## config.mk

```make
export PLATFORM = asap7
export DESIGN_NAME = minsoo_mitchell_encoder_k_flat
export DESIGN_NICKNAME = d
export VERILOG_FILES = /design/src/rtl/minsoo_mitchell_encoder_k_if.sv /design/src/rtl/minsoo_mitchell_encoder_k.sv /design/src/flat_wrapper.sv
export SDC_FILE = /design/constraint.sdc
export NUM_CORES = 1
export LEC_CHECK = 0
export BUFFER_PORTS_ARGS = -buffer_cell BUFx4_ASAP7_75t_R
export CAP_MARGIN = 20
export CORE_MARGIN = 1
export CORE_UTILIZATION = 45
export CORNER = TC
export CTS_CLUSTER_DIAMETER = 50
export DETAILED_ROUTE_END_ITERATION = 6
export PLACE_DENSITY = 0.68
export SKIP_LAST_GASP = 1
export SLEW_MARGIN = 10
export SYNTH_ARGS = -nofsm -noshare
export SYNTH_HDL_FRONTEND = slang
export SYNTH_SLANG_ARGS = --single-unit
export TNS_END_PERCENT = 5
```

## constraint.sdc

```tcl
# times in ps, capacitances in fF
create_clock -name clk -period 263 [get_ports clk]
set_input_delay 52.6 -clock clk [delete_from_list [all_inputs] [get_ports clk]]
set_output_delay 52.6 -clock clk [all_outputs]
set_load 5 [all_outputs]
```

## src/rtl/minsoo_mitchell_encoder_k_if.sv

```systemverilog
// Valid/ready operand and result channels of the Mitchell log encoder.
interface minsoo_mitchell_encoder_k_if #(
   parameter int N     = 8,
   parameter int LOG_N = 3,
   parameter int K     = 5
);
   logic                 in_valid;
   logic                 in_ready;
   logic [N-1:0]         x;
   logic                 out_valid;
   logic                 out_ready;
   logic [LOG_N+K-1:0]   log_out;
   logic                 zero;

   modport master (
      output in_valid, x, out_ready,
      input  in_ready, out_valid, log_out, zero
   );

   modport slave (
      input  in_valid, x, out_ready,
      output in_ready, out_valid, log_out, zero
   );
endinterface

```

## src/rtl/minsoo_mitchell_encoder_k.sv

```systemverilog
// Two-stage Mitchell log2 approximation: stage 1 finds the leading one,
// stage 2 forms {characteristic, truncated mantissa}. Valid/ready on both sides.
module minsoo_mitchell_encoder_k #(
   parameter int N     = 8,
   parameter int LOG_N = 3,
   parameter int K     = 5
) (
   input  logic                        clk,
   input  logic                        rst_n,
   minsoo_mitchell_encoder_k_if.slave  bus
);
   logic                 r_s1_valid;
   logic [N-1:0]         r_s1_x;
   logic [LOG_N-1:0]     r_s1_pos;
   logic                 r_s1_zero;
   logic                 r_out_valid;
   logic [LOG_N+K-1:0]   r_log_out;
   logic                 r_zero;

   logic                 w_s2_adv;
   logic                 w_in_ready;
   logic [LOG_N-1:0]     w_pos;
   logic                 w_zero;
   logic [K-1:0]         w_mant;

   assign w_s2_adv   = !r_out_valid || bus.out_ready;
   // rst_n is folded in so the upstream sees not-ready during a reset cycle
   assign w_in_ready = rst_n && (!r_s1_valid || w_s2_adv);
   assign w_zero     = (bus.x == '0);

   always_comb begin
      w_pos = '0;
      for (int i = 0; i < N; i++) begin
         if (bus.x[i]) begin
            w_pos = LOG_N'(i);
         end
      end
   end

   // Bits below the leading one, MSB-first; positions past bit 0 stay zero
   always_comb begin
      int b;
      w_mant = '0;
      b      = 0;
      for (int j = 0; j < K; j++) begin
         b = int'(r_s1_pos) - 1 - j;
         if (b >= 0) begin
            w_mant[K-1-j] = r_s1_x[b];
         end
      end
   end

   always_ff @(posedge clk) begin
      if (!rst_n) begin
         r_s1_valid  <= 1'b0;
         r_s1_x      <= '0;
         r_s1_pos    <= '0;
         r_s1_zero   <= 1'b0;
         r_out_valid <= 1'b0;
         r_log_out   <= '0;
         r_zero      <= 1'b0;
      end else begin
         if (w_in_ready) begin
            r_s1_valid <= bus.in_valid;
            if (bus.in_valid) begin
               r_s1_x    <= bus.x;
               r_s1_pos  <= w_pos;
               r_s1_zero <= w_zero;
            end
         end
         if (w_s2_adv) begin
            r_out_valid <= r_s1_valid;
            if (r_s1_valid) begin
               r_zero    <= r_s1_zero;
               r_log_out <= r_s1_zero ? '0 : {r_s1_pos, w_mant};
            end
         end
      end
   end

   assign bus.in_ready  = w_in_ready;
   assign bus.out_valid = r_out_valid;
   assign bus.log_out   = r_log_out;
   assign bus.zero      = r_zero;
endmodule

```

## src/flat_wrapper.sv

```systemverilog
// flat-port wrapper written by rule: the top's interface ports become plain ports
module minsoo_mitchell_encoder_k_flat 
#(
   parameter int N     = 8,
   parameter int LOG_N = 3,
   parameter int K     = 5
)
  (clk, rst_n, bus_in_valid, bus_x, bus_out_ready, bus_in_ready, bus_out_valid, bus_log_out, bus_zero);
  minsoo_mitchell_encoder_k_if #(.N(N), .LOG_N(LOG_N), .K(K)) bus_i ();
  input  logic clk;
  input  logic rst_n;
  input wire logic [$bits(bus_i.in_valid)-1:0] bus_in_valid;
  input wire logic [$bits(bus_i.x)-1:0] bus_x;
  input wire logic [$bits(bus_i.out_ready)-1:0] bus_out_ready;
  output wire logic [$bits(bus_i.in_ready)-1:0] bus_in_ready;
  output wire logic [$bits(bus_i.out_valid)-1:0] bus_out_valid;
  output wire logic [$bits(bus_i.log_out)-1:0] bus_log_out;
  output wire logic [$bits(bus_i.zero)-1:0] bus_zero;
  assign bus_i.in_valid = bus_in_valid;
  assign bus_i.x = bus_x;
  assign bus_i.out_ready = bus_out_ready;
  assign bus_in_ready = bus_i.in_ready;
  assign bus_out_valid = bus_i.out_valid;
  assign bus_log_out = bus_i.log_out;
  assign bus_zero = bus_i.zero;
  minsoo_mitchell_encoder_k #(.N(N), .LOG_N(LOG_N), .K(K)) u_core (.clk(clk), .rst_n(rst_n), .bus(bus_i));
endmodule
```

==> results of run 1 <==
[where the power goes]
| part | switching [uW] | internal (uW) | total, uW |
|---|---|---|---|
| Sequential | 5.18 | 110 | 115 |
| Combinational | 26.2 | 29.1 | 55.3 |
| Clock | 30.2 | 15.6 | 45.8 |
| Total | 61.6 | 154 | 216 |
[synth_stat cells]
cell type  instances  area (um^2)
AO32x2             1       0.1312
OR5x1              1       0.1166
OA21x2             8       0.8165
BUFx2              4       0.2916
AND4x1             1       0.1021
NOR2x1            10       0.8748
OA211x2           10        1.166
NAND2x1            4       0.3499
AO22x2             1       0.1458
AO21x1            12        1.050
DFFHQNx1          23        6.707
OR2x2              1      0.08748
NAND2x2            1       0.1458
XOR2x1             1       0.1750
BUFx3              1      0.08748
AO32x1             1       0.1166
AOI22x1            1       0.1458
BUFx6f             2       0.2916
OR3x1              6       0.5249
AND2x2             4       0.3499
AND3x1            16        1.400
AO221x1            1       0.1458
INVx1             29        1.268
AO21x2             9       0.9185
OR4x1              4       0.4082
AND2x4             1       0.1458
[metrics by stage]
| step | util [%] | setup WS, ps | area (um^2) | hold WS (ps) |
|---|---|---|---|---|
| finish | 56.48 | 13.42 | 21.97 | 31.08 |
| global route | 56.48 | 7.320 | 21.97 | 30.03 |
| CTS | 56.45 | 5.666 | 21.96 | 30.47 |
| detailed placement | 55.25 | 28.03 | 21.49 | 65.75 |
| global placement | 55.25 | 31.96 | 21.49 | 63.98 |
| floorplan | - | 39.47 | 17.96 | 63.46 |
[per-layer routing]
metal	track usage, %	wire length (um)	vias to the layer above
M6	0	0	0
M1	-	-	573
M4	2.256	26	18
M3	12.17	156	64
M2	12.38	123	706
M7	0	0	-
M5	3.139	17	0
[logic make-up (layout without fill, tap and decap cells)]
kind of cell,count (synthesis),in the layout,synth area share (%)
xor+xnor,1,1,0.9740
simple gates,49,49,25.08
compound gates,44,44,25.81
buf+inv,36,64,10.80
flops,23,23,37.34
[layout make-up]
type	count	area, um^2	area share, %
Tap cell	46	1.341	6.105
Multi-Input combinational cell	94	9.317	42.40
Clock buffer	4	0.2916	1.327
Timing Repair Buffer	31	3.047	13.87
Sequential cell	23	6.707	30.52
Inverter	29	1.268	5.773
[repair_timing]
action	CTS	global route
gates cloned	0	0
hold buffers	0	0
setup buffers	2	0
resized for setup	0	1
endpoints found under the setup margin	1	1
pin swaps	0	1
[registers in the layout (all words and copies together), names as in the netlist]
signal / cells
u_core.bus.log_out: 8
u_core.r_s1_x: 8
u_core.r_s1_pos: 3
u_core.bus.out_valid: 1
u_core.bus.zero: 1
u_core.r_s1_valid: 1
u_core.r_s1_zero: 1
[layout by cell type (no fill, tap or decap), drive strengths merged]
master and n:
OR4 4, XOR2 1, AND2 5, AO32 2
AOI22 1, AO21 21, NAND2 5, AND3 16
BUF 35, OA21 8, NOR2 10, OA211 10
OR5 1, AO22 1, INV 29, OR3 6
OR2 1, AO221 1, AND4 1, DFFHQN 23
[final timing paths]
path / slack, ps / end / from
hold reg to reg: 64 / u_core.bus.log_out[3]$_SDFFE_PN0P_ / u_core.bus.log_out[3]$_SDFFE_PN0P_
setup / recovery: 13 / bus_in_ready / u_core.bus.out_valid$_SDFFE_PN0P_
setup reg to reg: 26 / u_core.bus.log_out[4]$_SDFFE_PN0P_ / u_core.r_s1_pos[1]$_SDFFE_PN0P_
hold / removal: 31 / u_core.r_s1_valid$_SDFFE_PN0P_ / bus_in_valid
==> impl_results.html, run 1 <==
<table>
<tr><th>Metric</th><th>Value</th></tr>
<tr><th colspan="2">Routing</th></tr>
<tr><td>First-pass detailed-route iteration total</td><td>3</td></tr>
<tr><td>Post-route DRC violation count</td><td>0</td></tr>
<tr><td>Total wire length</td><td>323 um</td></tr>
<tr><td>Remaining antenna violation count after routing</td><td>0</td></tr>
<tr><td>Routed wire length per instance</td><td>1.423 um</td></tr>
<tr><td>Vias per std cell</td><td>between 5 and 6</td></tr>
<tr><td>Number of vias in the routed layout</td><td>approximately 1400</td></tr>
<tr><td>Number of DRC markers in iteration 0</td><td>65</td></tr>
<tr><th colspan="2">Setup path</th></tr>
<tr><td>Worst endpoint data arrival time</td><td>roughly 200 ps</td></tr>
<tr><td>Logic depth of the worst path, buffers included</td><td>3</td></tr>
<tr><td>CP startpoint kind</td><td>flip-flop</td></tr>
<tr><td>Critical path cell sequence</td><td>OR3x1 -&gt; AND2x4 -&gt; BUFx4f</td></tr>
<tr><td>Buffers &amp; Inverters on Critical Path</td><td>1</td></tr>
<tr><td>Endpoint class of the critical path</td><td>output pin</td></tr>
<tr><td>Maximum cell stage delay along the critical path</td><td>around 61 ps</td></tr>
<tr><td>Slowest cell on the critical path</td><td>DFFHQNx1</td></tr>
<tr><td>Top fanout value on the critical path</td><td>3</td></tr>
<tr><td>Category of the most critical setup path</td><td>reg2out</td></tr>
<tr><td>Cell class contributing the biggest share of worst-path delay</td><td>simple AND/OR/NAND/NOR gates</td></tr>
<tr><td>Worst Reg2Reg Path Length in Cells</td><td>6</td></tr>
<tr><td>Required time reported for the critical path endpoint</td><td>between 200 and 250 ps</td></tr>
<tr><th colspan="2">Layout</th></tr>
<tr><td>Fill cells</td><td>217</td></tr>
<tr><td>Final cell count without fillers</td><td>227</td></tr>
<tr><td>Diode count</td><td>0</td></tr>
<tr><td>Layout cell share with drive strength beyond 1</td><td>39.23%</td></tr>
<tr><td>Growth of design area from synthesis to finish</td><td>22.32%</td></tr>
<tr><td>Fin nets</td><td>194</td></tr>
<tr><th colspan="2">Timing</th></tr>
<tr><td>Final hold viol count</td><td>0</td></tr>
<tr><td>Largest clock skew in the final design</td><td>4.452 ps</td></tr>
<tr><td>Time the worst path needs with I/O delays and setup</td><td>249.6 ps</td></tr>
<tr><td>Post-Route Setup TNS</td><td>0 ps</td></tr>
<tr><td>Max frequency</td><td>4007 MHz</td></tr>
<tr><td>Slew at the pin closest to its max-slew limit</td><td>between 60 and 70 ps</td></tr>
<tr><td>Total count of max-transition violations in the final report</td><td>0</td></tr>
<tr><td>Setup repair after global routing missed its margin</td><td>no</td></tr>
<tr><td>Final setup violation count</td><td>0</td></tr>
<tr><td>Slew HR</td><td>80.86%</td></tr>
<tr><td>Share of the clock period used by the worst path after layout</td><td>94.90%</td></tr>
<tr><th colspan="2">Place</th></tr>
<tr><td>Number of placed instances with taps included</td><td>between 200 and 250</td></tr>
<tr><td>Number of buffers added on ports</td><td>22</td></tr>
<tr><td>RD Place Congestion</td><td>0.4726</td></tr>
<tr><td>Estimated wirelength of the detail-placed design</td><td>263.8 um</td></tr>
<tr><th colspan="2">Pwr</th></tr>
<tr><td>IR drop worst, VDD</td><td>2.820 mV</td></tr>
<tr><td>Pwr per Cell Area</td><td>9826 nW/um^2</td></tr>
<tr><td>PnR Total Power</td><td>215.9 uW</td></tr>
<tr><td>Leakage</td><td>between 0.02 and 0.025 uW</td></tr>
<tr><th colspan="2">Clock tree</th></tr>
<tr><td>Clock Sinks</td><td>23</td></tr>
<tr><td>Clk Latency, worst-skew pair</td><td>48 ps</td></tr>
<tr><td>TritonCTS clock tree</td><td>done</td></tr>
<tr><td>Number of buffers on the longest clock path</td><td>2</td></tr>
<tr><td>TritonCTS Buffers</td><td>3</td></tr>
<tr><td>Cell at the root of the clock tree</td><td>BUFx2</td></tr>
<tr><td>H-tree depth</td><td>1</td></tr>
<tr><td>Clock transition at the registers of the reported paths</td><td>39 ps</td></tr>
<tr><th colspan="2">Yosys</th></tr>
<tr><td>Gate count after technology mapping</td><td>153</td></tr>
<tr><td>Number of distinct library cell variants in the gate-level netlist after synthesis</td><td>26</td></tr>
<tr><td>Cell area after technology mapping</td><td>17.96 um^2</td></tr>
<tr><td>Yosys reg bits</td><td>23</td></tr>
<tr><td>Proportion of synthesized chip area in sequential cells</td><td>37.34%</td></tr>
<tr><td>Post-Synthesis Net Count</td><td>165</td></tr>
<tr><td>Syn avg cell area</td><td>between 0.1 and 0.15 um^2</td></tr>
<tr><td>Total of warnings raised by yosys</td><td>1</td></tr>
<tr><th colspan="2">Floorplanning</th></tr>
<tr><td>I/O pin cnt</td><td>23</td></tr>
<tr><td>Row Count</td><td>23</td></tr>
<tr><td>Core Area</td><td>38.90 um^2</td></tr>
<tr><td>Die area</td><td>between 60 and 70 um^2</td></tr>
<tr><td>Die extent in y</td><td>8.317 um</td></tr>
<tr><td>Die X-Extent</td><td>8.317 um</td></tr>
<tr><td>Initial Util</td><td>46.18%</td></tr>
<tr><th colspan="2">Global route</th></tr>
<tr><td>Global-route wire length before repair</td><td>around 540 um</td></tr>
<tr><td>Global-route usage over all layers</td><td>6.113%</td></tr>
<tr><td>Maximum number of pins on one net before global-route repair</td><td>25</td></tr>
<tr><td>Vias in the first global route</td><td>about 1300</td></tr>
<tr><td>Leftover overflow at the end of global routing</td><td>0</td></tr>
<tr><th colspan="2">Hold path</th></tr>
<tr><td>Instance count along the most critical hold path</td><td>2</td></tr>
<tr><td>Min-Delay Path Class</td><td>in2reg</td></tr>
<tr><th colspan="2">Run</th></tr>
<tr><td>Max capacitance violation total</td><td>0</td></tr>
<tr><th colspan="2">Status</th></tr>
<tr><td>Result of the run</td><td>completed</td></tr>
</table>
Note: power is estimated with default switching activity, not from simulation.
==> run 2, diff against run 1 <==
CORE_ASPECT_RATIO = 0.6   (was default)
==> run 2 against run 1 <==
  * Clock-buffer cell count unchanged
  * Via count up 1.5%
  * Register-to-register slack worse by 8 ps
  * Sequential share of layout area up 0.31 points
  * Clock skew down 0.14 ps
==> impl_results.html, run 2 (synthesized netlist as in run 1, its figures left out) <==
<table>
<tr><th>Metric</th><th>Value</th></tr>
<tr><th colspan="2">Layout</th></tr>
<tr><td>Final cell count without fillers</td><td>215 (-5.3%)</td></tr>
<tr><td>Diode count</td><td>0 (unchanged)</td></tr>
<tr><td>Most common cell after layout, fill and taps aside</td><td>INVx1</td></tr>
<tr><td>Most used cells in the layout excluding fill and tap cells</td><td>INVx1, DFFHQNx1, BUFx4</td></tr>
<tr><td>Fin nets</td><td>194 (unchanged)</td></tr>
<tr><td>Layout cell share with drive strength beyond 1</td><td>39.23% (unchanged)</td></tr>
<tr><td>Growth of design area from synthesis to finish</td><td>21.10%</td></tr>
<tr><th colspan="2">Routing</th></tr>
<tr><td>Total wire length</td><td>349 um (+8.0%)</td></tr>
<tr><td>Routed length on M2</td><td>151 um (+23%)</td></tr>
<tr><td>First-pass detailed-route iteration total</td><td>3 (unchanged)</td></tr>
<tr><td>Vias per std cell</td><td>6.428 (+7.2%)</td></tr>
<tr><td>M4 wire len</td><td>39 um (+50%)</td></tr>
<tr><td>Number of DRC markers in iteration 0</td><td>26 (-60%)</td></tr>
<tr><td>Remaining antenna violation count after routing</td><td>0 (unchanged)</td></tr>
<tr><td>Post-route DRC violation count</td><td>0 (unchanged)</td></tr>
<tr><td>M3 layer wire length in the routed design</td><td>146 um (-6.4%)</td></tr>
<tr><td>Routed wire length per instance</td><td>1.623 um (+14%)</td></tr>
<tr><td>Number of vias in the routed layout</td><td>1382 (+1.5%)</td></tr>
<tr><th colspan="2">Timing</th></tr>
<tr><td>Slew at the pin closest to its max-slew limit</td><td>87.37 ps (+26.12 ps)</td></tr>
<tr><td>Time the worst path needs with I/O delays and setup</td><td>251.6 ps (+2.062 ps)</td></tr>
<tr><td>Final worst setup slack</td><td>11.36 ps (-2.062 ps)</td></tr>
<tr><td>Total count of max-transition violations in the final report</td><td>0 (unchanged)</td></tr>
<tr><td>Final setup violation count</td><td>0 (unchanged)</td></tr>
<tr><td>Final hold viol count</td><td>0 (unchanged)</td></tr>
<tr><td>Share of the clock period used by the worst path after layout</td><td>95.68% (+0.78 points)</td></tr>
<tr><td>Largest clock skew in the final design</td><td>4.313 ps (-0.1386 ps)</td></tr>
<tr><td>Post-Route Setup TNS</td><td>0 ps (unchanged)</td></tr>
<tr><td>Max frequency</td><td>3974 MHz (-0.82%)</td></tr>
<tr><td>Slew HR</td><td>72.70% (-8.2 points)</td></tr>
<tr><td>Setup repair after global routing missed its margin</td><td>no</td></tr>
<tr><th colspan="2">Pwr</th></tr>
<tr><td>IR drop worst, VDD</td><td>2.925 mV (+3.7%)</td></tr>
<tr><td>Leakage</td><td>0.02059 uW (+1.3%)</td></tr>
<tr><td>Pwr per Cell Area</td><td>10550 nW/um^2 (+7.4%)</td></tr>
<tr><th colspan="2">Place</th></tr>
<tr><td>Estimated wirelength of the detail-placed design</td><td>268.2 um (+1.7%)</td></tr>
<tr><td>Post-place setup slack</td><td>21.02 ps (-7.006 ps)</td></tr>
<tr><td>Number of placed instances with taps included</td><td>208 (-5.9%)</td></tr>
<tr><td>Number of buffers added on ports</td><td>22 (unchanged)</td></tr>
<tr><td>RD Place Congestion</td><td>0.5489 (+16%)</td></tr>
<tr><th colspan="2">Clock tree</th></tr>
<tr><td>H-tree depth</td><td>1 (unchanged)</td></tr>
<tr><td>Clock Sinks</td><td>23 (unchanged)</td></tr>
<tr><td>Post-CTS Hold Buffers</td><td>0 (unchanged)</td></tr>
<tr><td>Number of buffers on the longest clock path</td><td>2 (unchanged)</td></tr>
<tr><td>Clk Latency, worst-skew pair</td><td>49 ps (about the same)</td></tr>
<tr><td>TritonCTS clock tree</td><td>done</td></tr>
<tr><td>Clock transition at the registers of the reported paths</td><td>40 ps (about the same)</td></tr>
<tr><td>TritonCTS Buffers</td><td>3 (unchanged)</td></tr>
<tr><td>Cell at the root of the clock tree</td><td>BUFx2</td></tr>
<tr><th colspan="2">Floorplanning</th></tr>
<tr><td>Core Area</td><td>37.18 um^2 (-4.4%)</td></tr>
<tr><td>Die area</td><td>70.02 um^2 (+1.2%)</td></tr>
<tr><td>Die extent in y</td><td>6.894 um (-17%)</td></tr>
<tr><td>Initial Util</td><td>48.31% (+2.1 points)</td></tr>
<tr><td>Row Count</td><td>17 (-26%)</td></tr>
<tr><td>Die X-Extent</td><td>10.16 um (+22%)</td></tr>
<tr><td>I/O pin cnt</td><td>23 (unchanged)</td></tr>
<tr><th colspan="2">Hold path</th></tr>
<tr><td>Min-Delay Startpoint</td><td>bus_x[0]</td></tr>
<tr><td>Min-Delay Path Class</td><td>in2reg</td></tr>
<tr><th colspan="2">Setup path</th></tr>
<tr><td>Endpoint class of the critical path</td><td>output pin</td></tr>
<tr><td>Startpoint of the worst register-to-register path</td><td>u_core.r_s1_pos[2]$_SDFFE_PN0P_</td></tr>
<tr><td>Top fanout value on the critical path</td><td>3 (unchanged)</td></tr>
<tr><td>Worst endpoint data arrival time</td><td>199 ps (+2 ps)</td></tr>
<tr><td>Critical path cell sequence</td><td>OR3x1 -&gt; AND2x4 -&gt; BUFx4f</td></tr>
<tr><td>Maximum cell stage delay along the critical path</td><td>63 ps (+2 ps)</td></tr>
<tr><td>Crit. Startpoint</td><td>u_core.bus.out_valid$_SDFFE_PN0P_</td></tr>
<tr><td>Category of the most critical setup path</td><td>reg2out</td></tr>
<tr><td>Slowest cell on the critical path</td><td>DFFHQNx1</td></tr>
<tr><td>Required time reported for the critical path endpoint</td><td>210 ps (about the same)</td></tr>
<tr><td>Slack of the worst reg-to-reg path</td><td>18 ps (-8 ps)</td></tr>
<tr><td>CP startpoint kind</td><td>flip-flop</td></tr>
<tr><th colspan="2">Status</th></tr>
<tr><td>Result of the run</td><td>completed</td></tr>
<tr><th colspan="2">Global route</th></tr>
<tr><td>Global-route wire length before repair</td><td>568 um (+4.4%)</td></tr>
<tr><td>Maximum number of pins on one net before global-route repair</td><td>25 (unchanged)</td></tr>
<tr><td>Vias in the first global route</td><td>1245 (-3.9%)</td></tr>
<tr><td>Global-route usage over all layers</td><td>6.318% (+0.20 points)</td></tr>
<tr><td>Leftover overflow at the end of global routing</td><td>0 (unchanged)</td></tr>
<tr><th colspan="2">Run</th></tr>
<tr><td>Max capacitance violation total</td><td>0 (unchanged)</td></tr>
</table>
[run 2: cell type report]
type / count / area [um^2]
Timing Repair Buffer: 31 / 3.047
Fill cell: 219 / 15.43
Clock buffer: 4 / 0.4228
Inverter: 29 / 1.268
Multi-Input combinational cell: 94 / 9.317
Sequential cell: 23 / 6.707
Tap cell: 34 / 0.9914
[run 2: per-stage QoR]
step                      hold WS, ps  cell area [um^2]  power, uW  util [%]
after floorplan                 63.46             17.96      160.0         -
after global placement          63.41             21.05      172.7     56.63
after detailed placement        65.97             21.05      173.3     56.63
after CTS                       26.53             21.65      230.4     58.24
after global routing            23.46             21.75      237.0     58.51
final                           27.88             21.75      229.6     58.51
[run 2: critical path: cells and delay by family, from the launching register on]
family	cells	cell delay, ps
AND/OR/NAND/NOR	2	64
flip-flops	1	63
buffers and inverters	1	22
[run 2: metal layers]
layer	track usage [%]	part of all wire, %
M5	2.058	3.2
M7	0	0
M4	2.910	11
M3	10.38	42
M6	0	0
M2	15.89	43
[run 2: power by group]
group / internal (uW) / switching (uW)
logic: 28.9 / 25.5
clock network: 27.7 / 31.9
registers: 110 / 5.86
[run 2: path summary, 6_finish.rpt]
kind | to | depth (start not counted)
worst max-delay path | bus_in_ready | 3
worst min-delay path | u_core.r_s1_x[0]$_SDFFE_PN0P_ | 2
worst max register to register | u_core.bus.log_out[2]$_SDFFE_PN0P_ | 5
worst min register to register | u_core.bus.log_out[4]$_SDFFE_PN0P_ | 2
[run 2: repair_timing]
item | in CTS | in global routing
setup buffers | 2 | 1
gates resized for setup | 0 | 1
setup endpoints to repair | 1 | 1
pin swaps | 0 | 1
